**src/rtl/alu_pkg.sv**
```systemverilog
// Shared constants for the MIPS-style ALU: control-code width and opcode encodings.
package alu_pkg;

  localparam int ALU_CTRL_W = 3;

  localparam logic [ALU_CTRL_W-1:0] ALU_AND  = 3'b000;
  localparam logic [ALU_CTRL_W-1:0] ALU_OR   = 3'b001;
  localparam logic [ALU_CTRL_W-1:0] ALU_ADD  = 3'b010;
  localparam logic [ALU_CTRL_W-1:0] ALU_XOR  = 3'b011;
  localparam logic [ALU_CTRL_W-1:0] ALU_NOR  = 3'b100;
  localparam logic [ALU_CTRL_W-1:0] ALU_SLTU = 3'b101;
  localparam logic [ALU_CTRL_W-1:0] ALU_SUB  = 3'b110;
  localparam logic [ALU_CTRL_W-1:0] ALU_SLT  = 3'b111;

endpackage

```
**src/rtl/alu_addsub.sv**
```systemverilog
// Shared WIDTH-bit adder/subtractor; subtraction is A + ~B + 1 through the same carry chain.
module alu_addsub #(
  parameter int WIDTH = 32
) (
  input  logic [WIDTH-1:0] a,
  input  logic [WIDTH-1:0] b,
  input  logic             sub,
  output logic [WIDTH-1:0] sum,
  output logic             carry_out,
  output logic             overflow
);

  logic [WIDTH-1:0] b_eff;
  logic [WIDTH:0]   full;

  assign b_eff = sub ? ~b : b;
  assign full  = {1'b0, a} + {1'b0, b_eff} + {{WIDTH{1'b0}}, sub};

  assign sum       = full[WIDTH-1:0];
  assign carry_out = full[WIDTH];
  // Using the inverted B covers both ADD and SUB with the same-sign rule.
  assign overflow  = (a[WIDTH-1] == b_eff[WIDTH-1]) && (sum[WIDTH-1] != a[WIDTH-1]);

endmodule

```
**src/rtl/alu.sv**
```systemverilog
// 32-bit MIPS-style ALU: result mux over logic/arith/compare ops, one registered stage
// carrying Result, Zero and Overflow together.
module alu
  import alu_pkg::*;
#(
  parameter int WIDTH = 32
) (
  input  logic                  clock,
  input  logic                  reset,
  input  logic [WIDTH-1:0]      A,
  input  logic [WIDTH-1:0]      B,
  input  logic [ALU_CTRL_W-1:0] ALUctr,
  output logic [WIDTH-1:0]      Result,
  output logic                  Zero,
  output logic                  Overflow
);

  logic [WIDTH-1:0] sum;
  logic             carry_out, add_ovf, sub;
  logic [WIDTH-1:0] result_d, result_q;
  logic             zero_d, zero_q;
  logic             overflow_d, overflow_q;

  assign sub = (ALUctr == ALU_SUB) || (ALUctr == ALU_SLT) || (ALUctr == ALU_SLTU);

  alu_addsub #(.WIDTH(WIDTH)) u_addsub (
    .a         (A),
    .b         (B),
    .sub       (sub),
    .sum       (sum),
    .carry_out (carry_out),
    .overflow  (add_ovf)
  );

  always_comb begin
    result_d   = '0;
    overflow_d = 1'b0;
    case (ALUctr)
      ALU_AND:  result_d = A & B;
      ALU_OR:   result_d = A | B;
      ALU_ADD:  begin result_d = sum; overflow_d = add_ovf; end
      ALU_XOR:  result_d = A ^ B;
      ALU_NOR:  result_d = ~(A | B);
      // No carry out of A + ~B + 1 means a borrow, i.e. A < B unsigned.
      ALU_SLTU: result_d = {{(WIDTH-1){1'b0}}, ~carry_out};
      ALU_SUB:  begin result_d = sum; overflow_d = add_ovf; end
      // Sign of the difference is wrong exactly when the subtraction overflowed.
      ALU_SLT:  result_d = {{(WIDTH-1){1'b0}}, sum[WIDTH-1] ^ add_ovf};
      default:  result_d = '0;
    endcase
    zero_d = (result_d == '0);
  end

  always_ff @(posedge clock) begin
    if (reset) begin
      result_q   <= '0;
      zero_q     <= 1'b1;
      overflow_q <= 1'b0;
    end else begin
      result_q   <= result_d;
      zero_q     <= zero_d;
      overflow_q <= overflow_d;
    end
  end

  assign Result   = result_q;
  assign Zero     = zero_q;
  assign Overflow = overflow_q;

endmodule

```
**config.mk**
```make
export PLATFORM = ihp-sg13g2
export DESIGN_NAME = alu
export DESIGN_NICKNAME = d
export VERILOG_FILES = /design/src/rtl/alu_pkg.sv /design/src/rtl/alu_addsub.sv /design/src/rtl/alu.sv
export SDC_FILE = /design/constraint.sdc
export NUM_CORES = 1
export LEC_CHECK = 0
export BUFFER_PORTS_ARGS = -buffer_cell sg13g2_buf_1
export CORE_MARGIN = 35
export CORE_UTILIZATION = 30
export DETAILED_ROUTE_END_ITERATION = 16
export PLACE_DENSITY = 0.51
export SYNTH_ARGS = -nofsm -noshare
export SYNTH_HDL_FRONTEND = slang
export SYNTH_HIERARCHICAL = 1
export SYNTH_SLANG_ARGS = --single-unit
```
**constraint.sdc**
```tcl
create_clock -name clock -period 4.9 [get_ports clock]
set_clock_uncertainty 0.05 [all_clocks]
set_input_delay 0.98 -clock clock [delete_from_list [all_inputs] [get_ports clock]]
set_output_delay 0.98 -clock clock [all_outputs]
set_load 0.01 [all_outputs]
```
======== Word level (Yosys, flattened, before mapping) ========
Index checks and enable logic that the tools add are counted.
storage, ports and cells
  word-level logic and storage cells ...... 31
  bits in registers ....................... 34
  output and inout port bits .............. 34
  input port bits ......................... 69
cells by class
  mux-type cells .......................... 2
  reduce and logical (&&, ||, !) cells .... 7
  equality and inequality tests ........... 9
  bitwise operators ....................... 8
  add/sub/neg operators ................... 2
operators with widths
  operator                                                                number
  32-bit case mux with 7 select lines                                     1
  32-bit NOT                                                              2
  32-bit by 32-bit adder with 33-bit output                               1
  33-bit by 1-bit adder with 33-bit output                                1
  32-bit AND                                                              1
  32-bit logical NOT                                                      1
  32-bit 2-to-1 mux                                                       1
  32-bit bitwise OR                                                       1
  32-bit XOR                                                              1
  3-bit equality test (second input constant)                             4
  3-bit by 2-bit equality test with 1-bit output (second input constant)  2
  2-bit OR reduction                                                      2
  3-bit by 1-bit equality test with 1-bit output (second input constant)  1
  3-bit logical NOT                                                       1
  1-bit logical OR                                                        2
  1-bit NOT                                                               2
  1-bit equality test                                                     1
  1-bit logical AND                                                       1
  1-bit inequality test                                                   1
  1-bit XOR                                                               1

======== Logic depth before layout (Yosys ltp) ========
Gate-level depths: netlist of the first run.
  depth in word-level cells ............... 11
  mapped depth ............................ 27
  depth with buffers taken out ............ 19

======== Hierarchy ========
The synthesis of the first run kept the hierarchy.
by module, submodules not included
  module      area an instance (µm²)  sequential area each (µm²)  times used  cells each
  alu_addsub  7,042.4                 0.0                         1           706
  alu         4,657.0                 1,665.6                     1           328

======== Least setup slack after synthesis of the first run ========
Ideal clock, no wire load.
  path kind ............................... input to register
  from .................................... input port ALUctr[1]
  to ...................................... register zero_q, in the netlist Zero
  arrival time ............................ 3,604 ps
  stages on the path ...................... 25
  required time ........................... 4,723 ps
  setup slack ............................. 1,119 ps
  path buffers ............................ 6
  library setup time ...................... 127 ps
  cell sequence ........................... buf_8 > buf_1 > buf_1 > o21ai_1 > inv_1 > buf_8 > buf_8 > nor2b_1 > a22oi_1 > o21ai_1 > a221oi_1 > buf_1 > a22oi_1 > nor4_2 > and3_1 > a22oi_1 > a22oi_1 > xnor2_1 > nand2_1 > o21ai_1 > a221oi_1 > nand4_1 > nor4_1 > nand3_1 > o21ai_1
between the ends
  elaborated cells between the ends (all ways) .. 21
  classes of those cells .................. 2 x add/sub; 9 x eq/ne; 2 x mux; 2 x bitwise; 6 x reduce/logical
RTL lines
  what                                          RTL line          source
  start, declared                               alu.sv:12         input logic [ALU_CTRL_W-1:0] ALUctr,
  3-bit equality test                           alu.sv:24         assign sub = (ALUctr == ALU_SUB) || (ALUctr == ALU_SLT) || (ALUctr == ALU_SLTU);
  1-bit logical OR                              alu.sv:24
  1-bit logical OR (*)                          alu.sv:24
  net sub                                       alu.sv:19         logic carry_out, add_ovf, sub;
  32-bit 2-to-1 mux                             alu_addsub.sv:16  assign b_eff = sub ? ~b : b;
  32-bit by 32-bit adder with 33-bit output     alu_addsub.sv:17  assign full = {1'b0, a} + {1'b0, b_eff} + {{WIDTH{1'b0}}, sub};
  33-bit by 1-bit adder with 33-bit output (*)  alu_addsub.sv:17
  net sum[19]                                   alu.sv:18         logic [WIDTH-1:0] sum;
  32-bit case mux with 7 select lines (*)       alu.sv:38         case (ALUctr)
  32-bit logical NOT (*)                        alu.sv:51         zero_d = (result_d == '0);
  end signal, assigned                          alu.sv:61         zero_q <= zero_d;
  end, declared                                 alu.sv:21         logic zero_d, zero_q;
The timed path passes the listed nets; every way through them passes the cells marked *.
A chain may end at the register's enable or synchronous reset.

======== Final worst setup path of the first run ========
  from .................................... input port ALUctr[0]
  to ...................................... register zero_q, in the netlist Zero
Same word-level chain as after synthesis.

==> impl_metrics.prom, run 1 <==
# TYPE chip_impl_metric gauge
chip_impl_metric{name="synth_compound_area_frac",unit=""} 0.255
chip_impl_info{name="worst_hold_path_type",value="in -> reg"} 1
chip_impl_metric{name="routed_wire_length_per_instance",unit="um"} 27.1
chip_impl_metric{name="synth_area_per_cell",unit="um^2"} 11.3
chip_impl_info{name="setup_repair_after_global_routing_missed_its_margin",value="no"} 1
chip_impl_metric{name="nFillCells",unit=""} 2695
chip_impl_metric{name="hold_bufs_at_cts",unit=""} 0
chip_impl_metric{name="max-vdd-ir-drop",unit="V"} 0.00301
chip_impl_metric{name="slew-limit-headroom",unit=""} 0.810
chip_impl_metric{name="muxShareOfSynthArea",unit=""} 0.00465
chip_impl_metric{name="place_hpwl",unit="um"} 28000
chip_impl_info{name="critical_path_class",value="in -> reg"} 1
chip_impl_metric{name="core",unit="um^2"} 38000
chip_impl_metric{name="slew_viol_final",unit=""} 0
chip_impl_metric{name="rows",unit=""} 51
chip_impl_metric{name="dr.first_iter.drc_count",unit=""} 352
chip_impl_metric{name="die_area",unit="um^2"} 71600
chip_impl_metric{name="cp_data_required_time",unit="ns"} 4.89
chip_impl_metric{name="post_synthesis_sequential_element_count",unit=""} 34
chip_impl_metric{name="final_critical_path_time_including_i_o_delays_and_setup",unit="ns"} 4.32
chip_impl_metric{name="htreeDepth",unit=""} 3
chip_impl_metric{name="crit_arrival",unit="ns"} 4.31
chip_impl_metric{name="cts_inserted_buffers",unit=""} 9
chip_impl_info{name="synth_comb_area_leader",value="simple AND/OR/NAND/NOR gates"} 1
chip_impl_metric{name="p_leak",unit="nW"} 1600
chip_impl_metric{name="port_buffers",unit=""} 102
chip_impl_metric{name="post-route-worst-setup-slack",unit="ns"} 0.578
chip_impl_metric{name="taps",unit=""} 0
chip_impl_info{name="crit_path_start_kind",value="input pin"} 1
chip_impl_info{name="run_status",value="finished, final reports clean"} 1
chip_impl_metric{name="hold_viol",unit=""} 0
chip_impl_metric{name="num_io_pins",unit=""} 103
chip_impl_metric{name="floorplan.die.width",unit="um"} 267
chip_impl_metric{name="critPathMaxFanout",unit=""} 8
chip_impl_metric{name="cts.repair.resized",unit=""} 0
chip_impl_metric{name="netlist-cell-type-count",unit=""} 33
chip_impl_metric{name="syn_area",unit="um^2"} 11700
chip_impl_metric{name="finalSetupViolations",unit=""} 0
chip_impl_metric{name="clockBufferDepth",unit=""} 2
chip_impl_metric{name="initial_antenna_violation_count",unit=""} 0
chip_impl_metric{name="remaining_drc_errors",unit=""} 0
chip_impl_metric{name="nets",unit=""} 1255
chip_impl_metric{name="drive_above_1_share",unit=""} 0.0118
chip_impl_info{name="tritoncts",value="done"} 1
chip_impl_metric{name="wirelength",unit="um"} 32300
chip_impl_metric{name="grt_pass1_wl",unit="um"} 49600
chip_impl_info{name="clock-root-buffer",value="sg13g2_buf_8"} 1
chip_impl_metric{name="via_count",unit=""} 7481
chip_impl_metric{name="yosysSeqAreaShare",unit=""} 0.142
chip_impl_metric{name="final_cell_area",unit="um^2"} 12700
chip_impl_metric{name="synth-xor-area-share",unit=""} 0.156
chip_impl_info{name="sort_of_element_at_the_end_of_the_critical_path",value="flip-flop"} 1
chip_impl_metric{name="postCtsSetupRepairBufs",unit=""} 0
chip_impl_metric{name="yosys.area_share.simple",unit=""} 0.335
chip_impl_metric{name="max_freq",unit="MHz"} 231
chip_impl_metric{name="gp_congestion",unit=""} 0.528
chip_impl_metric{name="timing_worst_slew_pin_value",unit="ns"} 0.477
chip_impl_metric{name="fanout_violations",unit=""} 0
chip_impl_metric{name="die_y",unit="um"} 267
chip_impl_metric{name="pre_cts_setup_slack",unit="ns"} 0.423
chip_impl_metric{name="power.density",unit="nW/um^2"} 87.9
chip_impl_metric{name="final.period_utilization",unit=""} 0.882
chip_impl_metric{name="ys.warnings.count",unit=""} 4
chip_impl_metric{name="grtUsageTotal",unit=""} 0.0571
chip_impl_metric{name="synth_cells",unit=""} 1034
chip_impl_metric{name="initial_core_util",unit=""} 0.308
chip_impl_metric{name="synth_to_final_area_change",unit="%"} 8.50
chip_impl_metric{name="drv.max_cap_violation_count",unit=""} 0
chip_impl_metric{name="postRouteAntennaNets",unit=""} 0
chip_impl_metric{name="sum_neg_setup_slack",unit="ns"} 0
chip_impl_metric{name="grt_overflow",unit=""} 0
chip_impl_metric{name="drt_pre_antenna_iters",unit=""} 4
chip_impl_metric{name="avgViaCountPerCell",unit=""} 6.29
chip_impl_metric{name="cts_sink_count",unit=""} 34
chip_impl_metric{name="grt_max_degree",unit=""} 9
chip_impl_metric{name="clk_pin_slew",unit="ns"} 0.03
chip_impl_metric{name="grt_pass1_vias",unit=""} 7427
chip_impl_metric{name="num_antenna_cells",unit=""} 0
chip_impl_metric{name="dpl_cell_area",unit="um^2"} 12500
-- final cells by class --
cell class                      instances  area (um^2)  share of cell area
Clock buffer                            9          212              0.0167
Clock inverter                          6         32.7             0.00257
Tie cell                               34          247              0.0194
Timing Repair Buffer                  205         1490               0.117
Inverter                               47          261              0.0206
Multi-Input combinational cell        855         8790               0.692
Sequential cell                        34         1670               0.131
-- Yosys cell counts --
cell | n | share of area
sg13g2_nor4_1 | 5 | 0.0047
sg13g2_dfrbpq_1 | 34 | 0.14
sg13g2_mux2_1 | 3 | 0.0047
sg13g2_a21oi_2 | 1 | 0.0012
sg13g2_buf_1 | 57 | 0.035
sg13g2_buf_8 | 10 | 0.020
sg13g2_or4_1 | 4 | 0.0050
sg13g2_nand3_1 | 35 | 0.027
sg13g2_and4_1 | 2 | 0.0025
sg13g2_xor2_1 | 45 | 0.056
sg13g2_and2_1 | 21 | 0.016
sg13g2_a22oi_1 | 44 | 0.041
sg13g2_nand2_1 | 102 | 0.063
sg13g2_nand3b_1 | 20 | 0.022
sg13g2_or2_1 | 35 | 0.027
sg13g2_a221oi_1 | 39 | 0.048
sg13g2_inv_1 | 46 | 0.021
sg13g2_nor2_1 | 74 | 0.046
sg13g2_o21ai_1 | 105 | 0.081
sg13g2_nor4_2 | 1 | 0.0019
sg13g2_xnor2_1 | 81 | 0.10
sg13g2_nand4_1 | 14 | 0.013
sg13g2_a21oi_1 | 59 | 0.046
sg13g2_buf_4 | 11 | 0.014
sg13g2_nor2b_1 | 32 | 0.025
sg13g2_nand2b_1 | 24 | 0.019
sg13g2_or3_1 | 10 | 0.011
sg13g2_tiehi | 1 | 0.00062
sg13g2_nor3_1 | 58 | 0.045
sg13g2_a21o_1 | 34 | 0.037
sg13g2_buf_2 | 19 | 0.015
sg13g2_and3_1 | 7 | 0.0076
sg13g2_inv_4 | 1 | 0.00093
-- report_power, final --
group	internal, mW	switching (mW)
combinational	0.195	0.298
sequential	0.406	0.00302
clock	0.138	0.0743
-- metrics by stage --
stage,hold WS (ns),instances,util,total power [mW]
finish,1.02,1190,0.334,1.12
global route,1.05,1190,0.334,1.19
CTS,1.02,1190,0.334,1.12
detailed placement,1.17,1175,0.327,0.906
global placement,1.17,1175,0.327,0.905
floorplan,1.07,1067,-,0.776
-- cells by family after synthesis --
kind of cell / after synthesis
compound gates: 282
xor+xnor: 126
buf+inv: 144
flops: 34
mux: 3
other cells: 1
simple gates: 444
-- registers in the layout, indices dropped and copies added, names as in the netlist --
register	count
Overflow	1
Zero	1
Result	32
-- placed cells by master (no fill, tap or decap), drive strengths merged --
cell type and instances:
nand4 14, inv 53, tiehi 34, nand2 102, or2 35, and4 2, nor2 74, nor2b 32
nor3 58, nand3 35, mux2 3, o21ai 105, nand3b 20, xnor2 81, a21oi 60, a221oi 39
and2 21, or4 4, dfrbpq 34, a22oi 44, xor2 45, nor4 6, nand2b 24, or3 10
a21o 34, buf 214, and3 7
-- worst max-delay path: stages --
cell and delay (ns):
sg13g2_buf_1 0.14, sg13g2_o21ai_1 0.09, sg13g2_inv_1 0.21, sg13g2_buf_1 0.18, sg13g2_buf_1 0.17, sg13g2_nor2b_1 0.07
sg13g2_a22oi_1 0.09, sg13g2_o21ai_1 0.09, sg13g2_a221oi_1 0.32, sg13g2_a22oi_1 0.17, sg13g2_nor4_2 0.32, sg13g2_and3_1 0.20
sg13g2_a22oi_1 0.08, sg13g2_a22oi_1 0.13, sg13g2_xnor2_1 0.11, sg13g2_nand2_1 0.06, sg13g2_o21ai_1 0.05, sg13g2_a221oi_1 0.27
sg13g2_nand4_1 0.18, sg13g2_nor4_1 0.18, sg13g2_nand3_1 0.11, sg13g2_o21ai_1 0.10
-- worst paths after layout --
| kind | depth (start not counted) | startpoint | end |
|---|---|---|---|
| min | 2 | reset | Result[12]$_SDFF_PP0_ |
| max | 22 | ALUctr[0] | Zero$_SDFF_PP1_ |
-- layer usage --
layer / global-route usage / vias to the layer above / wire length (um) / share of wire
Metal3: 0.0963 / 144 / 15000 / 0.46
Metal1: - / 3877 / - / -
Metal5: 0 / - / 0 / 0
Metal2: 0.136 / 3460 / 16400 / 0.51
Metal4: 0 / 0 / 862 / 0.027
Power figures use the tool's default switching activity.
==> inputs of run 2 (changes only) <==
--- a/config.mk
+++ b/config.mk
@@ -6,6 +6,7 @@
 export NUM_CORES = 1
 export LEC_CHECK = 0
 export BUFFER_PORTS_ARGS = -buffer_cell sg13g2_buf_1
+export CORE_ASPECT_RATIO = 1.1
 export CORE_MARGIN = 35
 export CORE_UTILIZATION = 30
 export DETAILED_ROUTE_END_ITERATION = 16
==> run 2 against run 1 <==
  * Power about the same
  * Die area about the same
  * Global-route usage fell by 0.070 points
  * First-iteration DRC count grew 7.1%
  * Non-clock buffer count is 2 higher
  * Critical path depth up 2
  * Worst hold slack got worse by 0.017 ns
  * Largest cell class unchanged
  * Combinational power hardly changed
  * Critical endpoint unchanged
  * Utilization decreased by 0.28 points
  * Flip-flop and latch count unchanged
  * Sequential power hardly changed
==> impl_metrics.prom, run 2 (synthesis results as in run 1) <==
# TYPE chip_impl_metric gauge
chip_impl_info{name="run_status",value="finished, final reports clean"} 1
chip_impl_metric{name="grt_overflow",unit=""} 0
chip_impl_metric{name="num_antenna_cells",unit=""} 0
chip_impl_metric{name="cts_inserted_buffers",unit=""} 9
chip_impl_metric{name="drive_above_1_share",unit=""} 0.0126
chip_impl_info{name="crit_path_start_kind",value="input pin"} 1
chip_impl_metric{name="max-vdd-ir-drop",unit="V"} 0.00301
chip_impl_info{name="setup_repair_after_global_routing_missed_its_margin",value="no"} 1
chip_impl_metric{name="num_io_pins",unit=""} 103
chip_impl_info{name="critical_path_class",value="in -> reg"} 1
chip_impl_metric{name="via_count",unit=""} 7371
chip_impl_metric{name="hold_bufs_at_cts",unit=""} 0
chip_impl_metric{name="final-instance-count-excl-fill",unit=""} 1192
chip_impl_info{name="mostFrequentLayoutCell",value="sg13g2_buf_1"} 1
chip_impl_metric{name="place_hpwl",unit="um"} 27200
chip_impl_metric{name="fanout_violations",unit=""} 0
chip_impl_metric{name="port_buffers",unit=""} 102
chip_impl_metric{name="cts_sink_count",unit=""} 34
chip_impl_metric{name="hold_viol",unit=""} 0
chip_impl_metric{name="grtUsageTotal",unit=""} 0.0564
chip_impl_info{name="tritoncts",value="done"} 1
chip_impl_metric{name="clk_pin_slew",unit="ns"} 0.03
chip_impl_metric{name="cp_data_required_time",unit="ns"} 4.89
chip_impl_metric{name="initial_antenna_violation_count",unit=""} 0
chip_impl_metric{name="die_area",unit="um^2"} 71600
chip_impl_info{name="cp_slowest_cell",value="sg13g2_a221oi_1"} 1
chip_impl_metric{name="sum_neg_setup_slack",unit="ns"} 0
chip_impl_metric{name="routed_wire_length_per_instance",unit="um"} 26.5
chip_impl_metric{name="metal4WireLength",unit="um"} 635
chip_impl_metric{name="slew-limit-headroom",unit=""} 0.791
chip_impl_info{name="crit_path_top_cell_by_count",value="sg13g2_buf_1"} 1
chip_impl_metric{name="power.density",unit="nW/um^2"} 87.8
chip_impl_metric{name="nets",unit=""} 1257
chip_impl_info{name="cp_cell_sequence",value="buf_1 -> o21ai_1 -> inv_1 -> buf_1 -> buf_1 -> buf_1 -> buf_1 -> nor2b_1 -> or2_1 -> xnor2_1 -> nand3_1 -> nor3_1 -> o21ai_1 -> a21o_1 -> a22oi_1 -> a22oi_1 -> xnor2_1 -> nand2_1 -> o21ai_1 -> a221oi_1 -> nand4_1 -> nor4_1 -> nand3_1 -> o21ai_1"} 1
chip_impl_metric{name="grt_pass1_vias",unit=""} 7220
chip_impl_metric{name="htreeDepth",unit=""} 3
chip_impl_metric{name="slew_viol_final",unit=""} 0
chip_impl_metric{name="hold-worst-slack",unit="ns"} 1.00
chip_impl_metric{name="timing_worst_slew_pin_value",unit="ns"} 0.525
chip_impl_metric{name="initial_core_util",unit=""} 0.305
chip_impl_metric{name="nFillCells",unit=""} 2744
chip_impl_metric{name="avgViaCountPerCell",unit=""} 6.18
chip_impl_metric{name="multi_input_area",unit="um^2"} 8790
chip_impl_metric{name="seq_area",unit="um^2"} 1670
chip_impl_metric{name="dr.first_iter.drc_count",unit=""} 377
chip_impl_metric{name="max_freq",unit="MHz"} 233
chip_impl_metric{name="final_core_utilization",unit=""} 0.331
chip_impl_metric{name="wirelength",unit="um"} 31600
chip_impl_metric{name="clockBufferDepth",unit=""} 2
chip_impl_info{name="clock-root-buffer",value="sg13g2_buf_8"} 1
chip_impl_metric{name="wl_metal2",unit="um"} 16500
chip_impl_metric{name="postRouteAntennaNets",unit=""} 0
chip_impl_metric{name="finalSetupViolations",unit=""} 0
chip_impl_metric{name="largest_register_ff_count",unit=""} 32
chip_impl_metric{name="p_leak",unit="nW"} 1620
chip_impl_info{name="worst_hold_path_type",value="in -> reg"} 1
chip_impl_metric{name="gp_congestion",unit=""} 0.521
chip_impl_metric{name="postCtsSetupRepairBufs",unit=""} 0
chip_impl_metric{name="grt_max_degree",unit=""} 9
chip_impl_metric{name="largest_stage_delay_worst_path",unit="ns"} 0.29
chip_impl_metric{name="remaining_drc_errors",unit=""} 0
chip_impl_metric{name="cts.repair.resized",unit=""} 0
chip_impl_metric{name="drt_pre_antenna_iters",unit=""} 4
chip_impl_metric{name="final_critical_path_time_including_i_o_delays_and_setup",unit="ns"} 4.28
chip_impl_metric{name="rows",unit=""} 54
chip_impl_metric{name="dpl.cell_count",unit=""} 1177
chip_impl_metric{name="drv.max_cap_violation_count",unit=""} 0
chip_impl_metric{name="core",unit="um^2"} 38400
chip_impl_info{name="final_cell_mix",value="sg13g2_buf_1, sg13g2_o21ai_1, sg13g2_nand2_1, sg13g2_xnor2_1, sg13g2_nor2_1"} 1
chip_impl_info{name="sort_of_element_at_the_end_of_the_critical_path",value="flip-flop"} 1
chip_impl_metric{name="synth_to_final_area_change",unit="%"} 8.64
chip_impl_metric{name="die_y",unit="um"} 277
chip_impl_metric{name="taps",unit=""} 0
chip_impl_metric{name="final.period_utilization",unit=""} 0.874
chip_impl_metric{name="post-route-worst-setup-slack",unit="ns"} 0.617
chip_impl_metric{name="pre_cts_setup_slack",unit="ns"} 0.413
chip_impl_metric{name="floorplan.die.width",unit="um"} 258
chip_impl_metric{name="detailroute.wirelength.metal3",unit="um"} 14500
chip_impl_metric{name="grt_pass1_wl",unit="um"} 47900
chip_impl_metric{name="critPathMaxFanout",unit=""} 7
chip_impl_metric{name="crit_arrival",unit="ns"} 4.27
==> run 2: cell types whose count changed in the layout (fill, tap and decap cells not counted) <==
cell | previous run | this run
sg13g2_buf_1 | 203 | 204
sg13g2_buf_2 | 2 | 3
==> run 2: critical path: cells and delay by family <==
family | cells | cell delay, ns
buffers and inverters | 6 | 0.92
AND/OR/NAND/NOR | 8 | 0.96
AO/OA/AOI/OAI | 8 | 1.14
XOR/XNOR | 2 | 0.25
==> run 2: area by class of cell <==
type	count	share of cell area
flip-flops and latches	34	0.131
clock inverters	6	0.00257
multi-input cells	855	0.691
inverters	47	0.0206
tie cells	34	0.0194
repair buffers	207	0.119
clock buffers	9	0.0167
==> run 2: worst paths after layout <==
path | slack [ns] | cells past startpoint | end | startpoint
setup / recovery | 0.62 | 24 | Zero$_SDFF_PP1_ | ALUctr[0]
hold / removal | 1.00 | 2 | Result[0]$_SDFF_PP0_ | reset
==> run 2: layer usage <==
| layer | GRT usage | vias up | part of all wire |
|---|---|---|---|
| Metal1 | - | 3873 | - |
| Metal2 | 0.136 | 3388 | 0.52 |
| Metal3 | 0.0930 | 110 | 0.46 |
| Metal4 | 0.000477 | 0 | 0.020 |
| Metal5 | 0 | - | 0 |
==> run 2: through the flow <==
stage / power (mW) / area [um^2]
after global placement: 0.903 / 12500
after floorplan: 0.776 / 11900
after CTS: 1.12 / 12700
after detailed placement: 0.903 / 12500
final: 1.12 / 12700
after global routing: 1.19 / 12700
==> run 2: report_power, final <==
group          switching, mW  internal (mW)
Sequential           0.00294          0.406
Clock                 0.0768          0.138
Combinational          0.295          0.196
==> inputs of run 3 (changes only) <==
--- a/config.mk
+++ b/config.mk
@@ -8,9 +8,9 @@
 export BUFFER_PORTS_ARGS = -buffer_cell sg13g2_buf_1
 export CORE_ASPECT_RATIO = 1.1
 export CORE_MARGIN = 35
-export CORE_UTILIZATION = 30
+export CORE_UTILIZATION = 25
 export DETAILED_ROUTE_END_ITERATION = 16
-export PLACE_DENSITY = 0.51
+export PLACE_DENSITY = 0.45
 export SYNTH_ARGS = -nofsm -noshare
 export SYNTH_HDL_FRONTEND = slang
 export SYNTH_HIERARCHICAL = 1
==> run 3 against run 2 <==
  * Via count increased by 0.12%
  * Utilization decreased by 5.4 points
  * Final cell count unchanged
  * Sequential share of layout area about the same
  * Maximum frequency increased by 1.3%
  * Largest power group unchanged
  * Non-clock buffer count unchanged
  * Flip-flop and latch count unchanged
  * Global-route usage decreased by 0.50 points
==> impl_metrics.prom, run 3 (synthesis results as in run 1) <==
# TYPE chip_impl_metric gauge
chip_impl_metric{name="port_buffers",unit=""} 102
chip_impl_metric{name="dr.first_iter.drc_count",unit=""} 418
chip_impl_metric{name="via_count",unit=""} 7380
chip_impl_metric{name="fanout_violations",unit=""} 0
chip_impl_info{name="run_status",value="finished, final reports clean"} 1
chip_impl_metric{name="final.period_utilization",unit=""} 0.863
chip_impl_metric{name="critPathMaxFanout",unit=""} 8
chip_impl_metric{name="slew_viol_final",unit=""} 0
chip_impl_metric{name="initial_antenna_violation_count",unit=""} 0
chip_impl_metric{name="largest_stage_delay_worst_path",unit="ns"} 0.31
chip_impl_metric{name="initial_core_util",unit=""} 0.255
chip_impl_metric{name="worstSetupPathDepth",unit=""} 23
chip_impl_metric{name="num_io_pins",unit=""} 103
chip_impl_info{name="tritoncts",value="done"} 1
chip_impl_metric{name="clockBufferDepth",unit=""} 2
chip_impl_metric{name="dpl.cell_count",unit=""} 1177
chip_impl_metric{name="clk_pin_slew",unit="ns"} 0.03
chip_impl_info{name="sort_of_element_at_the_end_of_the_critical_path",value="flip-flop"} 1
chip_impl_info{name="setup_repair_after_global_routing_missed_its_margin",value="no"} 1
chip_impl_metric{name="sum_neg_setup_slack",unit="ns"} 0
chip_impl_info{name="critical_path.endpoint",value="Zero$_SDFF_PP1_"} 1
chip_impl_metric{name="detailroute.wirelength.metal3",unit="um"} 14900
chip_impl_metric{name="p_leak",unit="nW"} 2090
chip_impl_metric{name="crit_arrival",unit="ns"} 4.22
chip_impl_metric{name="die_y",unit="um"} 297
chip_impl_metric{name="taps",unit=""} 0
chip_impl_metric{name="wirelength",unit="um"} 33100
chip_impl_metric{name="die_area",unit="um^2"} 82000
chip_impl_metric{name="avgViaCountPerCell",unit=""} 6.19
chip_impl_metric{name="num_antenna_cells",unit=""} 0
chip_impl_info{name="cp_slowest_cell",value="sg13g2_a221oi_1"} 1
chip_impl_metric{name="drv.max_cap_violation_count",unit=""} 0
chip_impl_metric{name="nFillCells",unit=""} 3349
chip_impl_metric{name="wl_metal2",unit="um"} 17600
chip_impl_info{name="final_cell_mix",value="sg13g2_buf_1, sg13g2_o21ai_1, sg13g2_nand2_1, sg13g2_xnor2_1, sg13g2_nor2_1"} 1
chip_impl_metric{name="postCtsSetupRepairBufs",unit=""} 0
chip_impl_metric{name="remaining_drc_errors",unit=""} 0
chip_impl_metric{name="cts_sink_count",unit=""} 34
chip_impl_metric{name="power.density",unit="nW/um^2"} 88.0
chip_impl_metric{name="hold_viol",unit=""} 0
chip_impl_metric{name="floorplan.die.width",unit="um"} 276
chip_impl_metric{name="place_hpwl",unit="um"} 28700
chip_impl_metric{name="metal4WireLength",unit="um"} 661
chip_impl_metric{name="postRouteAntennaNets",unit=""} 0
chip_impl_info{name="critical_path.startpoint",value="ALUctr[0]"} 1
chip_impl_metric{name="count_of_buffering_cells_on_the_critical_path_with_inverters_included",unit=""} 5
chip_impl_info{name="timing.critical_path.max_delay_family",value="compound AO/OA/AOI/OAI gates"} 1
chip_impl_metric{name="cts.repair.resized",unit=""} 0
chip_impl_info{name="mostFrequentLayoutCell",value="sg13g2_buf_1"} 1
chip_impl_info{name="worst_hold_path_type",value="in -> reg"} 1
chip_impl_metric{name="final_critical_path_time_including_i_o_delays_and_setup",unit="ns"} 4.23
chip_impl_metric{name="largest_register_ff_count",unit=""} 32
chip_impl_metric{name="grt_overflow",unit=""} 0
chip_impl_metric{name="cp_data_required_time",unit="ns"} 4.89
chip_impl_metric{name="core",unit="um^2"} 45900
chip_impl_metric{name="nets",unit=""} 1257
chip_impl_metric{name="synth_to_final_area_change",unit="%"} 8.62
chip_impl_metric{name="max_freq",unit="MHz"} 237
chip_impl_info{name="clock-root-buffer",value="sg13g2_buf_8"} 1
chip_impl_metric{name="finalSetupViolations",unit=""} 0
chip_impl_metric{name="rows",unit=""} 59
chip_impl_metric{name="grt_pass1_vias",unit=""} 7389
chip_impl_metric{name="hold_bufs_at_cts",unit=""} 0
chip_impl_metric{name="max-vdd-ir-drop",unit="V"} 0.00125
chip_impl_info{name="crit_path_start_kind",value="input pin"} 1
chip_impl_metric{name="gp_congestion",unit=""} 0.495
chip_impl_metric{name="routed_wire_length_per_instance",unit="um"} 27.8
chip_impl_metric{name="grtUsageTotal",unit=""} 0.0514
chip_impl_info{name="origin_of_the_worst_min_delay_path",value="reset"} 1
chip_impl_info{name="crit_path_top_cell_by_count",value="sg13g2_o21ai_1"} 1
chip_impl_metric{name="grt_pass1_wl",unit="um"} 49900
chip_impl_metric{name="final-instance-count-excl-fill",unit=""} 1192
chip_impl_metric{name="cts_inserted_buffers",unit=""} 9
chip_impl_metric{name="slew-limit-headroom",unit=""} 0.805
chip_impl_info{name="cp_cell_sequence",value="buf_1 -> o21ai_1 -> inv_1 -> buf_2 -> buf_1 -> buf_1 -> nor2b_1 -> o21ai_1 -> o21ai_1 -> a221oi_1 -> a22oi_1 -> nor4_2 -> and3_1 -> a22oi_1 -> a22oi_1 -> xnor2_1 -> nand2_1 -> o21ai_1 -> a221oi_1 -> nand4_1 -> nor4_1 -> nand3_1 -> o21ai_1"} 1
chip_impl_metric{name="grt_max_degree",unit=""} 9
chip_impl_metric{name="drt_pre_antenna_iters",unit=""} 4
chip_impl_metric{name="htreeDepth",unit=""} 3
chip_impl_metric{name="drive_above_1_share",unit=""} 0.0117
chip_impl_info{name="critical_path_class",value="in -> reg"} 1
chip_impl_metric{name="timing_worst_slew_pin_value",unit="ns"} 0.489
## run 3: worst min-delay path by stage
stage / end / slack [ns] / depth (start not counted)
2_1_floorplan: Result[0]$_SDFF_PP0_ / 1.07 / 2
3_3_place_gp: Result[4]$_SDFF_PP0_ / 1.15 / 2
3_5_place_dp: Result[4]$_SDFF_PP0_ / 1.15 / 2
4_1_cts: Result[4]$_SDFF_PP0_ / 0.97 / 2
5_1_grt: Result[4]$_SDFF_PP0_ / 0.99 / 2
6_report: Result[4]$_SDFF_PP0_ / 0.97 / 2
## run 3: final cells by class
class,count,area [um^2],area share
multi-input combinational,855,8790,0.691
inverter,47,261,0.0206
sequential,34,1670,0.131
clock inverter,6,32.7,0.00257
tie,34,247,0.0194
timing repair buffer,207,1510,0.118
clock buffer,9,212,0.0167
## run 3: metrics by stage
step	utilization	power [mW]	hold slack [ns]	setup slack (ns)	cell area (um^2)
global route	0.277	1.20	0.991	0.263	12700
detailed placement	0.271	0.908	1.15	0.469	12500
floorplan	-	0.776	1.07	1.12	11900
finish	0.277	1.12	0.971	0.673	12700
CTS	0.277	1.13	0.970	0.640	12700
global placement	0.271	0.907	1.15	0.567	12500
## run 3: where the power goes
group / switching, mW / internal (mW) / total [mW]
registers: 0.00304 / 0.406 / 0.409
logic: 0.296 / 0.195 / 0.492
clock network: 0.0777 / 0.138 / 0.218
total: 0.377 / 0.739 / 1.12
## run 3: per-layer routing
layer | up-vias | track usage | part of all wire
Metal5 | - | 0 | 0
Metal4 | 0 | 0 | 0.020
Metal3 | 86 | 0.0826 | 0.45
Metal2 | 3414 | 0.127 | 0.53
Metal1 | 3880 | - | -
